[config.mk]
export PLATFORM = ihp-sg13g2
export DESIGN_NAME = uart_tx_buffered
export DESIGN_NICKNAME = d
export VERILOG_FILES = /design/src/rtl/uart_pkg.sv /design/src/rtl/uart_sync_fifo.sv /design/src/rtl/uart_tx_buffered.sv
export SDC_FILE = /design/constraint.sdc
export NUM_CORES = 1
export LEC_CHECK = 0
export BUFFER_PORTS_ARGS = -buffer_cell sg13g2_buf_2
export CAP_MARGIN = 20
export CORE_ASPECT_RATIO = 0.5
export CORE_MARGIN = 18
export CORE_UTILIZATION = 40
export DETAILED_ROUTE_END_ITERATION = 8
export MAX_ROUTING_LAYER = Metal4
export PLACE_DENSITY = 0.62
export RECOVER_POWER = 25
export SYNTH_ARGS = -nofsm -noshare
export SYNTH_HDL_FRONTEND = slang
export SYNTH_HIERARCHICAL = 1
export SYNTH_SLANG_ARGS = --single-unit
[constraint.sdc]
create_clock -name i_clk -period 2.2 [get_ports i_clk]
set_clock_uncertainty 0.2 [all_clocks]
set_input_delay 0.11 -clock i_clk [delete_from_list [all_inputs] [get_ports i_clk]]
set_output_delay 0.11 -clock i_clk [all_outputs]
set_load 0.005 [all_outputs]
[src/rtl/uart_pkg.sv]
// Shared UART definitions: FSM state codes, parity modes and the cycles-per-bit helper.
// Used by both the transmitter and the receiver.
package uart_pkg;

  localparam logic [2:0] ST_IDLE   = 3'd0;
  localparam logic [2:0] ST_START  = 3'd1;
  localparam logic [2:0] ST_DATA   = 3'd2;
  localparam logic [2:0] ST_PARITY = 3'd3;
  localparam logic [2:0] ST_STOP   = 3'd4;

  localparam int PAR_NONE = 0;
  localparam int PAR_ODD  = 1;
  localparam int PAR_EVEN = 2;

  function automatic int calc_cpb(input int clk_freq, input int baud_freq);
    return clk_freq / baud_freq;
  endfunction

  function automatic logic parity_bit(input logic [7:0] data, input int mode);
    if (mode == PAR_ODD) begin
      return ~^data;
    end else begin
      return ^data;
    end
  endfunction

endpackage

[src/rtl/uart_sync_fifo.sv]
// Single-clock FIFO with a fall-through head: o_rd_data always shows the oldest entry,
// so the reader can consume it in the same cycle it asserts i_rd_en.
module uart_sync_fifo #(
  parameter int p_width = 8,
  parameter int p_depth = 4
) (
  input  logic                     i_clk,
  input  logic                     i_rst,
  input  logic                     i_wr_en,
  input  logic [p_width-1:0]       i_wr_data,
  input  logic                     i_rd_en,
  output logic [p_width-1:0]       o_rd_data,
  output logic                     o_full,
  output logic                     o_empty,
  output logic [$clog2(p_depth):0] o_count
);

  localparam int AW = $clog2(p_depth);
  typedef logic [AW-1:0] ptr_t;
  typedef logic [AW:0]   cnt_t;

  ptr_t wr_ptr_q, wr_ptr_d;
  ptr_t rd_ptr_q, rd_ptr_d;
  cnt_t count_q, count_d;
  logic wr_fire, rd_fire;
  logic [p_width-1:0] mem_q [p_depth];

  assign o_full    = (count_q == cnt_t'(p_depth));
  assign o_empty   = (count_q == cnt_t'(0));
  assign o_count   = count_q;
  assign o_rd_data = mem_q[rd_ptr_q];

  // Pointer and occupancy next-state
  always_comb begin
    wr_fire  = i_wr_en && !o_full;
    rd_fire  = i_rd_en && !o_empty;
    wr_ptr_d = wr_ptr_q + ptr_t'(wr_fire);
    rd_ptr_d = rd_ptr_q + ptr_t'(rd_fire);
    count_d  = count_q + cnt_t'(wr_fire) - cnt_t'(rd_fire);
  end

  // Pointer and occupancy registers
  always_ff @(posedge i_clk) begin
    if (i_rst) begin
      wr_ptr_q <= ptr_t'(0);
      rd_ptr_q <= ptr_t'(0);
      count_q  <= cnt_t'(0);
    end else begin
      wr_ptr_q <= wr_ptr_d;
      rd_ptr_q <= rd_ptr_d;
      count_q  <= count_d;
    end
  end

  // Storage; contents need no reset because the pointers define validity
  always_ff @(posedge i_clk) begin
    if (wr_fire) begin
      mem_q[wr_ptr_q] <= i_wr_data;
    end
  end

endmodule

[src/rtl/uart_tx_buffered.sv]
// Buffered UART transmitter: bytes queue in a small FIFO and are sent as
// start / 8 data LSB-first / optional parity / 1-2 stop bits on a registered o_tx.
module uart_tx_buffered
  import uart_pkg::*;
#(
  parameter int p_clk_freq   = 100_000_000,
  parameter int p_baud_freq  = 115_200,
  parameter int p_fifo_depth = 4,
  parameter int p_parity     = 0,
  parameter int p_stop_bits  = 1
) (
  input  logic                          i_clk,
  input  logic                          i_rst,
  input  logic [7:0]                    i_tx_data,
  input  logic                          i_tx_valid,
  output logic                          o_tx_ready,
  output logic                          o_tx,
  output logic                          o_tx_busy,
  output logic                          o_tx_done,
  output logic [$clog2(p_fifo_depth):0] o_fifo_count
);

  localparam int CPB = calc_cpb(p_clk_freq, p_baud_freq);
  localparam int BW  = $clog2(CPB);
  typedef logic [BW-1:0] baud_t;
  localparam baud_t      BAUD_LAST = baud_t'(CPB - 1);
  localparam logic [2:0] STOP_LAST = 3'(p_stop_bits - 1);

  logic [2:0] state_q, state_d;
  baud_t      baud_q, baud_d;
  logic [2:0] bit_q, bit_d;
  logic [7:0] data_q, data_d;
  logic       tx_q, tx_d;
  logic       busy_q, busy_d;
  logic       done_q, done_d;
  logic       bit_end;
  logic       fifo_rd_en, fifo_full, fifo_empty;
  logic [7:0] fifo_rd_data;

  uart_sync_fifo #(
    .p_width (8),
    .p_depth (p_fifo_depth)
  ) u_fifo (
    .i_clk     (i_clk),
    .i_rst     (i_rst),
    .i_wr_en   (i_tx_valid),
    .i_wr_data (i_tx_data),
    .i_rd_en   (fifo_rd_en),
    .o_rd_data (fifo_rd_data),
    .o_full    (fifo_full),
    .o_empty   (fifo_empty),
    .o_count   (o_fifo_count)
  );

  assign bit_end    = (baud_q == baud_t'(0));
  assign o_tx_ready = !fifo_full;
  assign o_tx       = tx_q;
  assign o_tx_busy  = busy_q;
  assign o_tx_done  = done_q;

  // Frame sequencing: every bit lasts CPB cycles, counted down from BAUD_LAST
  always_comb begin
    state_d    = state_q;
    baud_d     = baud_q;
    bit_d      = bit_q;
    data_d     = data_q;
    fifo_rd_en = 1'b0;
    case (state_q)
      ST_IDLE: begin
        if (!fifo_empty) begin
          fifo_rd_en = 1'b1;
          data_d     = fifo_rd_data;
          state_d    = ST_START;
          baud_d     = BAUD_LAST;
          bit_d      = 3'd0;
        end else begin
          state_d = ST_IDLE;
        end
      end
      ST_START: begin
        if (!bit_end) begin
          baud_d = baud_q - baud_t'(1);
        end else begin
          state_d = ST_DATA;
          baud_d  = BAUD_LAST;
          bit_d   = 3'd0;
        end
      end
      ST_DATA: begin
        if (!bit_end) begin
          baud_d = baud_q - baud_t'(1);
        end else if (bit_q == 3'd7) begin
          state_d = (p_parity != PAR_NONE) ? ST_PARITY : ST_STOP;
          baud_d  = BAUD_LAST;
          bit_d   = 3'd0;
        end else begin
          baud_d = BAUD_LAST;
          bit_d  = bit_q + 3'd1;
        end
      end
      ST_PARITY: begin
        if (!bit_end) begin
          baud_d = baud_q - baud_t'(1);
        end else begin
          state_d = ST_STOP;
          baud_d  = BAUD_LAST;
          bit_d   = 3'd0;
        end
      end
      ST_STOP: begin
        if (!bit_end) begin
          baud_d = baud_q - baud_t'(1);
        end else if (bit_q != STOP_LAST) begin
          baud_d = BAUD_LAST;
          bit_d  = bit_q + 3'd1;
        end else if (!fifo_empty) begin
          // Chain straight into the next frame with no idle gap
          fifo_rd_en = 1'b1;
          data_d     = fifo_rd_data;
          state_d    = ST_START;
          baud_d     = BAUD_LAST;
          bit_d      = 3'd0;
        end else begin
          state_d = ST_IDLE;
        end
      end
      default: begin
        state_d = ST_IDLE;
      end
    endcase
  end

  // Outputs are derived from next-state so they line up with the registered state
  always_comb begin
    case (state_d)
      ST_START:  tx_d = 1'b0;
      ST_DATA:   tx_d = data_d[bit_d];
      ST_PARITY: tx_d = parity_bit(data_d, p_parity);
      default:   tx_d = 1'b1;
    endcase
    busy_d = (state_d != ST_IDLE);
    done_d = (state_d == ST_STOP) && (bit_d == STOP_LAST) && (baud_d == baud_t'(0));
  end

  // State and output registers
  always_ff @(posedge i_clk) begin
    if (i_rst) begin
      state_q <= ST_IDLE;
      baud_q  <= baud_t'(0);
      bit_q   <= 3'd0;
      data_q  <= 8'd0;
      tx_q    <= 1'b1;
      busy_q  <= 1'b0;
      done_q  <= 1'b0;
    end else begin
      state_q <= state_d;
      baud_q  <= baud_d;
      bit_q   <= bit_d;
      data_q  <= data_d;
      tx_q    <= tx_d;
      busy_q  <= busy_d;
      done_q  <= done_d;
    end
  end

endmodule

==> results of run 1 <==
[synth_stat cells, types with 6 or more instances]
master,count,area [um2]
a21oi_1,19,172.4
a22oi_1,7,75.94
buf_1,9,65.32
dfrbpq_1,66,3233
inv_1,18,97.98
mux2_1,42,762.0
mux4_1,10,381.0
nand2_1,17,123.4
nand2b_1,7,63.50
nand3_1,9,81.65
nor2_1,35,254.0
nor2b_1,21,190.5
nor3_1,14,127.0
o21ai_1,27,244.9
xnor2_1,6,87.09
[flip-flops by register name, indices dropped and copies added (netlist names)]
| name | flops |
|---|---|
| baud_q | 10 |
| u_fifo/mem_q | 32 |
| bit_q | 3 |
| o_tx_busy | 1 |
| o_tx | 1 |
| o_tx_done | 1 |
| state_q | 3 |
| u_fifo/o_count | 3 |
| u_fifo/wr_ptr_q | 2 |
| data_q | 8 |
| u_fifo/rd_ptr_q | 2 |
[routing by layer]
layer,share of wire (%),vias up,wire [um],track usage (%)
Metal3,47,21,5091,9.681
Metal5,0,-,0,-
Metal2,52,1255,5697,13.32
Metal4,0.95,0,103,0
Metal1,-,1520,-,-
[layout make-up]
cell class	count	area, um2
tie cells	66	479.0
fillers	882	7542
flip-flops and latches	66	3233
repair buffers	53	497.1
inverters	18	97.98
clock buffers	17	749.3
clock inverters	14	76.20
multi-input cells	258	3141
[cell families (layout without fill, tap and decap cells)]
| family | count (synthesis) | in the layout |
|---|---|---|
| flops | 66 | 66 |
| xor+xnor | 10 | 10 |
| buf+inv | 33 | 102 |
| mux | 52 | 52 |
| compound gates | 63 | 63 |
| other cells | 2 | 66 |
| simple gates | 133 | 133 |
[what timing repair did]
item | CTS | global route
hold buffers | 10 | 0
resized for setup | 0 | 1
hold endpoints to repair | 54 | 0
setup endpoints to repair | 0 | 2
[metrics by stage]
stage	area, um2	setup slack, ns	hold slack, ns
floorplan	7122	0.2254	-0.03728
global placement	7296	0.1507	0.06949
detailed placement	7296	0.1064	0.06813
CTS	8285	0.09437	0.1176
global route	8274	0.008471	0.1285
finish	8274	0.1619	0.1168
[worst max-delay path by stage]
stage	slack [ns]	from	endpoint
floorplan	0.23	u_fifo/o_count[1]	o_tx
global placement	0.15	baud_q[5]	o_tx_done
detailed placement	0.11	baud_q[5]	o_tx
CTS	0.09	baud_q[5]	o_tx
global route	0.008	baud_q[5]	o_tx
finish	0.16	baud_q[5]	o_tx
[power breakdown]
group | internal [uW] | total [uW] | switching (uW)
Sequential | 2010 | 2140 | 126
Clock | 1110 | 1560 | 451
Combinational | 505 | 1030 | 524
Total | 3620 | 4720 | 1100
==> run_results.csv, run 1 <==
group,metric,value,unit
power_and_ir_drop,irDropWorstVdd,0.01080,V
cts,clk_latency,0.30,ns
cts,clk_pin_slew,0.03,ns
placement,io_buffers,17,
cts,cts_max_level,4,
critical_path,crit_slowest_cell,"dfrbpq_1",
routing,wl,10890,um
final_layout,final_util,52.31,%
floorplanning,chipHeight,127.2,um
routing,firstDrtPassIters,4,
sta,fmax,490.7,MHz
outcome,violations,"max-fanout violations",
routing,drc,0,
floorplanning,dieWidth,218.4,um
cts,cts_tree,"done",
yosys,synth-xor-area-share,2.181,%
floorplanning,ios,18,
critical_path,cp_max_fo,7,
yosys,synth_comb_area_leader,"simple AND/OR/NAND/NOR gates",
yosys,ys.flop_type,"dfrbpq_1",
grt,grtUsageTotal,7.874,%
cts,numClockSinks,66,
yosys,yosysUniqueCellTypes,36,
sta,finalCritPeriodShare,92.64,%
routing,vias_per_cell,5.683,
final_layout,fin_nets,491,
routing,vias,2796,
cts,cts_setup_buffers,0,
critical_path,r2r_slack,0.16,ns
final_layout,area.growth.synth_to_final,24.28,%
final_layout,layout_common_cells,"dfrbpq_1 (66), tiehi (66), mux2_1 (42)",
yosys,syn_avg_cell_area,18.54,um2
worst_hold_path,worstHoldStart,"u_fifo/mem_q[0][3]",
yosys,seq_area_frac_synth,48.57,%
critical_path,endpoint_kind,"flip-flop",
cts,numCtsBuffers,17,
sta,slew_headroom,75.45,%
placement,placed_cells,451,
power_and_ir_drop,leakagePower,0.5228,uW
critical_path,reg2reg_from,"baud_q[5]",
yosys,synthMuxAreaShare,17.17,%
critical_path,critPathBufInv,2,
floorplanning,core,15820,um2
sta,max_slew.worst_pin.slew,0.6155,ns
yosys,synth_cells,359,
critical_path,arrival,2.01,ns
yosys,synth_seq_cells,66,
critical_path,crit_type,"reg2reg",
placement,place_congestion,0.5672,
sta,period_needed,2.038,ns
final_layout,antenna_cells,0,
cts,clockRootBuffer,"buf_8",
grt,grt_pass1_vias,2953,
final_layout,drive_above_1_share,7.724,%
grt,grt_start_max_net_pins,17,
floorplanning,placementRows,23,
critical_path,cp_cell_sequence,"nor4_2 -> nand3_1 -> buf_1 -> buf_1 -> o21ai_1 -> a22oi_1 -> mux4_1 -> mux2_1 -> a21oi_1 -> o21ai_1",
sta,drv_fanout,1,
routing,drt_iter0_markers,112,
final_layout,instances_no_fill,492,
grt,grt_pass1_wl,17720,um
power_and_ir_drop,p_total,4724,uW
worst_hold_path,hold_depth,1,
run,max-cap-violations,0,
routing,ant_nets,0,
yosys,yosysWarnings,4,
yosys,synth_compound_area_share,9.454,%
floorplanning,n_tap_cell,0,
yosys,netlist_area,6657,um2
sta,report.final.hold_viol_count,0,
yosys,synthSimpleGateAreaFrac,18.34,%
power_and_ir_drop,power_density,571.0,nW/um2
sta,finalSetupViolations,0,
sta,rsz0062_at_grt,"no",
critical_path,crit_family,"compound AO/OA/AOI/OAI gates",
sta,slew_viol_final,0,
outcome,status,"complete, but fails checks",
grt,antenna_found_initial,0,
routing,wl_per_cell,22.14,um
critical_path,r2r_cells,10,
critical_path,r2r_end,"o_tx",
cts,clockBufferDepth,2,
floorplanning,start_util,42.09,%
critical_path,cp.required,2.17,ns
critical_path,cpPeakStageDelay,0.24,ns
worst_hold_path,min_to,"u_fifo/mem_q[0][3]",
critical_path,worstSetupStartpointType,"flip-flop",
grt,grt_overflow,0,
floorplanning,fp.dieArea,27790,um2
sta,setup-tns-final,0,ns
worst_hold_path,hold_class,"reg2reg",
critical_path,path_depth,10,
placement,place_hpwl,7920,um
No activity file was read; power rests on OpenSTA's default activity.
==> inputs of run 2 (changes only) <==
==> constraint.sdc (replaced) <==
create_clock -name i_clk -period 2.2 [get_ports i_clk]
set_clock_uncertainty 0.2 [all_clocks]
set_input_delay 0.33 -clock i_clk [delete_from_list [all_inputs] [get_ports i_clk]]
set_output_delay 0.33 -clock i_clk [all_outputs]
set_load 0.005 [all_outputs]
==> run 2 against run 1 <==
Against the previous run: the run still ends with max-fanout violations unresolved; die area unchanged; sequential share of layout area increased by 0.78 points; combinational power about the same; global-route usage about the same; worst hold slack got worse by 0.096 ns; count of clock-buffer cells in the layout unchanged; sequential power about the same; fmax increased by 1.8%; final area decreased by 2.0%; non-clock buffer count decreased by 10.
==> run_results.csv, run 2 (synthesis gave the netlist of run 1 again) <==
group,metric,value,unit
cts,cts_max_level,4,
cts,numCtsBuffers,17,
placement,place_congestion,0.5732,
floorplanning,dieWidth,218.4,um
critical_path,arrival,1.98,ns
worst_hold_path,hold_depth,2,
floorplanning,chipHeight,127.2,um
cts,numClockSinks,66,
routing,ant_nets,0,
outcome,status,"complete, but fails checks",
placement,io_buffers,17,
sta,report.final.hold_viol_count,0,
cts,postCtsHoldBufs,0,
sta,finalSetupViolations,0,
grt,grtUsageTotal,7.894,%
routing,wl_metal3,4896,um
routing,wl,10820,um
sta,fmax,499.5,MHz
routing,drc,0,
critical_path,cpPeakStageDelay,0.23,ns
floorplanning,start_util,42.09,%
critical_path,reg2reg_from,"baud_q[1]",
critical_path,endpoint_kind,"flip-flop",
critical_path,r2r_cells,9,
run,max-cap-violations,0,
grt,grt_pass1_vias,2888,
final_layout,layout_common_cells,"dfrbpq_1 (66), tiehi (66), mux2_1 (42)",
sta,drv_fanout,1,
floorplanning,ios,18,
critical_path,crit_slowest_cell,"dfrbpq_1",
routing,wl_metal2,5743,um
sta,slew_headroom,77.45,%
routing,firstDrtPassIters,4,
grt,grt_overflow,0,
power_and_ir_drop,leakagePower,0.5248,uW
final_layout,fill_cells,913,
final_layout,fin_nets,481,
placement,place_hpwl,7876,um
sta,finalCritPeriodShare,91.00,%
critical_path,crit_family,"simple AND/OR/NAND/NOR gates",
critical_path,cp_cell_sequence,"nor4_2 -> buf_2 -> and2_1 -> nor2b_1 -> nand2b_1 -> nor4_1 -> nor3_1 -> nor4_2 -> and4_1",
final_layout,largestRegisters,"u_fifo/mem_q x32, baud_q x10, data_q x8",
sta,rsz0062_at_grt,"no",
routing,vias_per_cell,5.778,
cts,cts_tree,"done",
critical_path,cp_max_fo,6,
critical_path,cp.required,2.17,ns
critical_path,crit_type,"reg2reg",
routing,dr_wl_metal4,183,um
cts,clockBufferDepth,2,
sta,hold_ws,0.02035,ns
floorplanning,n_tap_cell,0,
power_and_ir_drop,power_density,581.0,nW/um2
routing,vias,2785,
critical_path,worstSetupStartpointType,"flip-flop",
grt,antenna_found_initial,0,
sta,max_slew.worst_pin.slew,0.5654,ns
final_layout,max_flop_register,"u_fifo/mem_q",
sta,slew_viol_final,0,
outcome,violations,"max-fanout violations",
final_layout,drive_above_1_share,8.091,%
cts,clk_latency,0.30,ns
critical_path,critPathMostFrequentCell,"nor4_2",
critical_path,critPathBufInv,1,
routing,wl_per_cell,22.45,um
critical_path,r2r_end,"o_tx_done",
power_and_ir_drop,p_total,4713,uW
worst_hold_path,worstHoldStart,"i_rst",
critical_path,r2r_slack,0.20,ns
grt,grt_start_max_net_pins,17,
worst_hold_path,hold_class,"in2reg",
final_layout,area.growth.synth_to_final,21.86,%
cts,clk_pin_slew,0.03,ns
cts,clockRootBuffer,"buf_8",
worst_hold_path,min_to,"u_fifo/o_count[0]",
grt,grt_pass1_wl,17910,um
final_layout,antenna_cells,0,
routing,drt_iter0_markers,159,
final_layout,final_util,51.29,%
floorplanning,core,15820,um2
power_and_ir_drop,irDropWorstVdd,0.009102,V
final_layout,largest_reg_flops,32,
floorplanning,fp.dieArea,27790,um2
floorplanning,placementRows,23,
sta,period_needed,2.002,ns
sta,setup-tns-final,0,ns
==> run 2: repair_timing <==
item                                    in CTS  in global routing
setup buffers                                0                  0
endpoints found under the setup margin       0                  2
resized for setup                            0                  2
==> run 2: final cells by class <==
type,instances,area [um2],area share [%]
tie,66,479.0,5.905
inverter,18,97.98,1.208
clock inverter,14,76.20,0.9394
multi-input combinational,258,3141,38.72
sequential,66,3233,39.86
clock buffer,17,749.3,9.237
timing repair buffer,43,335.7,4.138
==> run 2: how the worst max path moves through the flow <==
stage	start	end	slack, ns	cells after the start
after CTS	baud_q[5]	o_tx	0.14	10
after detailed placement	baud_q[5]	o_tx	0.16	10
after global routing	baud_q[1]	o_tx_done	0.01	10
final	baud_q[1]	o_tx_done	0.20	9
after global placement	baud_q[5]	o_tx_done	0.16	9
after floorplan	u_fifo/o_count[1]	o_tx	0.23	10
==> run 2: report_power, final <==
part           switching (uW)  internal, uW
Sequential                127          2010
Clock                     453          1110
Combinational             515           498
Total                    1100          3620
==> run 2: metrics by stage <==
step	cell area [um2]	cells	setup slack [ns]
finish	8112	482	0.1981
global placement	7296	451	0.1597
CTS	8121	482	0.1445
detailed placement	7296	451	0.1577
global route	8112	482	0.01204
floorplan	7122	423	0.2254
==> run 2: per-layer routing <==
| layer | share of wire, % | track usage (%) | up-vias |
|---|---|---|---|
| Metal2 | 53 | 14.41 | 1250 |
| Metal4 | 1.7 | 0 | 0 |
| Metal3 | 45 | 8.919 | 37 |
| Metal1 | - | - | 1498 |
| Metal5 | 0 | - | - |
==> inputs of run 3 (changes only) <==
--- a/config.mk
+++ b/config.mk
@@ -12,7 +12,7 @@
 export CORE_UTILIZATION = 40
 export DETAILED_ROUTE_END_ITERATION = 8
 export MAX_ROUTING_LAYER = Metal4
-export PLACE_DENSITY = 0.62
+export PLACE_DENSITY_LB_ADDON = 0.12
 export RECOVER_POWER = 25
 export SYNTH_ARGS = -nofsm -noshare
 export SYNTH_HDL_FRONTEND = slang
==> run 3 against run 2 <==
Against the previous run: the run still ends with max-fanout violations unresolved; critical path type unchanged; register-to-register slack got worse by 0.02 ns; sequential share of layout area decreased by 0.098 points; global-route usage increased by 0.25 points; count of clock-buffer cells in the layout unchanged; largest cell class unchanged; core utilization increased by 0.13 points; critical endpoint is now o_tx.
==> run_results.csv, run 3 (synthesis gave the netlist of run 1 again) <==
group,metric,value,unit
outcome,status,"complete, but fails checks",
outcome,violations,"max-fanout violations",
power_and_ir_drop,p_seq_share,45.4,%
cts,numCtsBuffers,17,
routing,vias_per_cell,5.694,
sta,rsz0062_at_grt,"no",
grt,metal3_usage,9.386,%
floorplanning,n_tap_cell,0,
cts,numClockSinks,66,
grt,grt_overflow,0,
floorplanning,placementRows,23,
final_layout,area.growth.synth_to_final,22.16,%
grt,grt_use_metal2,14.42,%
sta,fmax,494.1,MHz
critical_path,crit_slowest_cell,"nor3_1",
final_layout,antenna_cells,0,
power_and_ir_drop,p_total,4719,uW
cts,cts_max_level,4,
sta,period_needed,2.024,ns
power_and_ir_drop,power_density,580.2,nW/um2
cts,clk_latency,0.29,ns
critical_path,endpoint_kind,"flip-flop",
sta,drv_fanout,1,
floorplanning,dieWidth,218.4,um
placement,place_hpwl,8503,um
critical_path,r2r_end,"o_tx",
sta,report.final.hold_viol_count,0,
grt,grt_use_metal4,0.1983,%
routing,firstDrtPassIters,4,
power_and_ir_drop,leakagePower,0.5287,uW
critical_path,arrival,2.00,ns
sta,slew_headroom,77.64,%
cts,clk_pin_slew,0.03,ns
run,max-cap-violations,0,
worst_hold_path,hold_class,"in2reg",
final_layout,fin_nets,483,
sta,slew_viol_final,0,
floorplanning,ios,18,
floorplanning,chipHeight,127.2,um
critical_path,reg2reg_from,"u_fifo/o_count[2]",
cts,clockBufferDepth,2,
sta,max_slew.worst_pin.slew,0.5607,ns
critical_path,cp.required,2.17,ns
critical_path,critPathLaunch,"u_fifo/o_count[2]",
grt,grt_start_max_net_pins,17,
final_layout,largest_reg_flops,32,
cts,cts_tree,"done",
critical_path,crit_type,"reg2reg",
sta,setup-tns-final,0,ns
grt,grt_pass1_wl,18310,um
final_layout,final_cell_area,8132,um2
power_and_ir_drop,power.internal,3613,uW
final_layout,instances_no_fill,484,
power_and_ir_drop,netSwitchingFraction,23.41,%
placement,io_buffers,17,
critical_path,cp_cell_sequence,"nor3_1 -> inv_1 -> o21ai_1 -> a21o_1 -> a22oi_1 -> mux4_1 -> mux2_1 -> a21oi_1 -> o21ai_1",
grt,antenna_found_initial,0,
critical_path,r2r_slack,0.18,ns
critical_path,worstSetupStartpointType,"flip-flop",
final_layout,drive_above_1_share,7.645,%
grt,grtUsageTotal,8.146,%
power_and_ir_drop,irDropWorstVdd,0.01468,V
power_and_ir_drop,p_sw,1105,uW
power_and_ir_drop,combPwrFrac,21.6,%
final_layout,max_flop_register,"u_fifo/mem_q",
placement,post_dp_cell_area,7303,um2
critical_path,r2r_cells,9,
floorplanning,core,15820,um2
grt,grt.busiest_layer,"Metal2",
critical_path,crit_end,"o_tx",
routing,ant_nets,0,
power_and_ir_drop,power_frac_clock,33.0,%
routing,wl_per_cell,23.51,um
sta,finalCritPeriodShare,91.99,%
routing,vias,2756,
floorplanning,start_util,42.09,%
placement,placed_cells,452,
cts,clockRootBuffer,"buf_8",
placement,place_congestion,0.5894,
floorplanning,fp.dieArea,27790,um2
routing,drc,0,
routing,wl,11380,um
critical_path,critPathMostFrequentCell,"o21ai_1",
final_layout,largestRegisters,"u_fifo/mem_q x32, baud_q x10, data_q x8",
final_layout,layout_common_cells,"dfrbpq_1 (66), tiehi (66), mux2_1 (42)",
sta,finalSetupViolations,0,
routing,drt_iter0_markers,173,
final_layout,fill_cells,894,
grt,grt_pass1_vias,2916,
critical_path,cp_max_fo,7,
critical_path,cpPeakStageDelay,0.37,ns
[run 3: changes by cell type in the layout (fill, tap and decap cells not counted), sizes merged]
cell,previous run,this run
dlygate4sd3,0,1
buf,60,61
[run 3: per-stage QoR]
stage,hold slack [ns],utilization (%),setup slack (ns)
finish,0.05355,51.42,0.1763
global placement,0.1084,46.17,0.1855
floorplan,0.09859,-,0.2254
global route,0.03138,51.42,0.02194
CTS,0.03046,51.50,0.09623
detailed placement,0.1118,46.17,0.1106
[run 3: cell type report]
class / instances / area [um2] / share of cell area, %
clock buffer: 17 / 749.3 / 9.215
inverter: 18 / 97.98 / 1.205
multi-input combinational: 258 / 3141 / 38.62
tie: 66 / 479.0 / 5.890
clock inverter: 14 / 76.20 / 0.9371
sequential: 66 / 3233 / 39.76
timing repair buffer: 45 / 355.6 / 4.373
[run 3: per-layer routing]
layer,wire [um],vias up
Metal3,5012,55
Metal2,6098,1198
Metal1,-,1503
Metal5,0,-
Metal4,266,0
[run 3: repair_timing]
item,CTS,global route
gates resized for setup,0,1
endpoints found under the hold margin,1,0
setup buffers,0,0
endpoints found under the setup margin,0,3
hold buffers,1,0
[run 3: worst min-delay path by stage]
stage / startpoint / end / slack, ns / depth (start not counted)
after detailed placement: u_fifo/mem_q[3][1] / u_fifo/mem_q[3][1] / 0.11 / 1
after global routing: i_tx_data[1] / u_fifo/mem_q[0][1] / 0.03 / 2
after CTS: i_tx_data[0] / u_fifo/mem_q[3][0] / 0.03 / 2
after floorplan: u_fifo/mem_q[1][0] / u_fifo/mem_q[1][0] / 0.1 / 1
after global placement: u_fifo/mem_q[3][7] / u_fifo/mem_q[3][7] / 0.11 / 1
final: i_tx_data[1] / u_fifo/mem_q[0][1] / 0.05 / 2
[run 3: critical path: cells and delay by family, from the launching register on]
family                 cells  cell delay, ns
and+or+nand+nor            1            0.37
DFF                        1            0.23
AOI/OAI and AO/OA          5            0.61
muxes                      2            0.36
buffers and inverters      1            0.12
[run 3: power groups by stage]
stage               registers (uW)  clock network (uW)  logic [uW]
floorplan                     2110                   0         798
global placement              2140                   0         986
detailed placement            2160                   0        1010
CTS                           2140                1590        1020
global route                  2170                1650        1140
finish                        2140                1560        1020
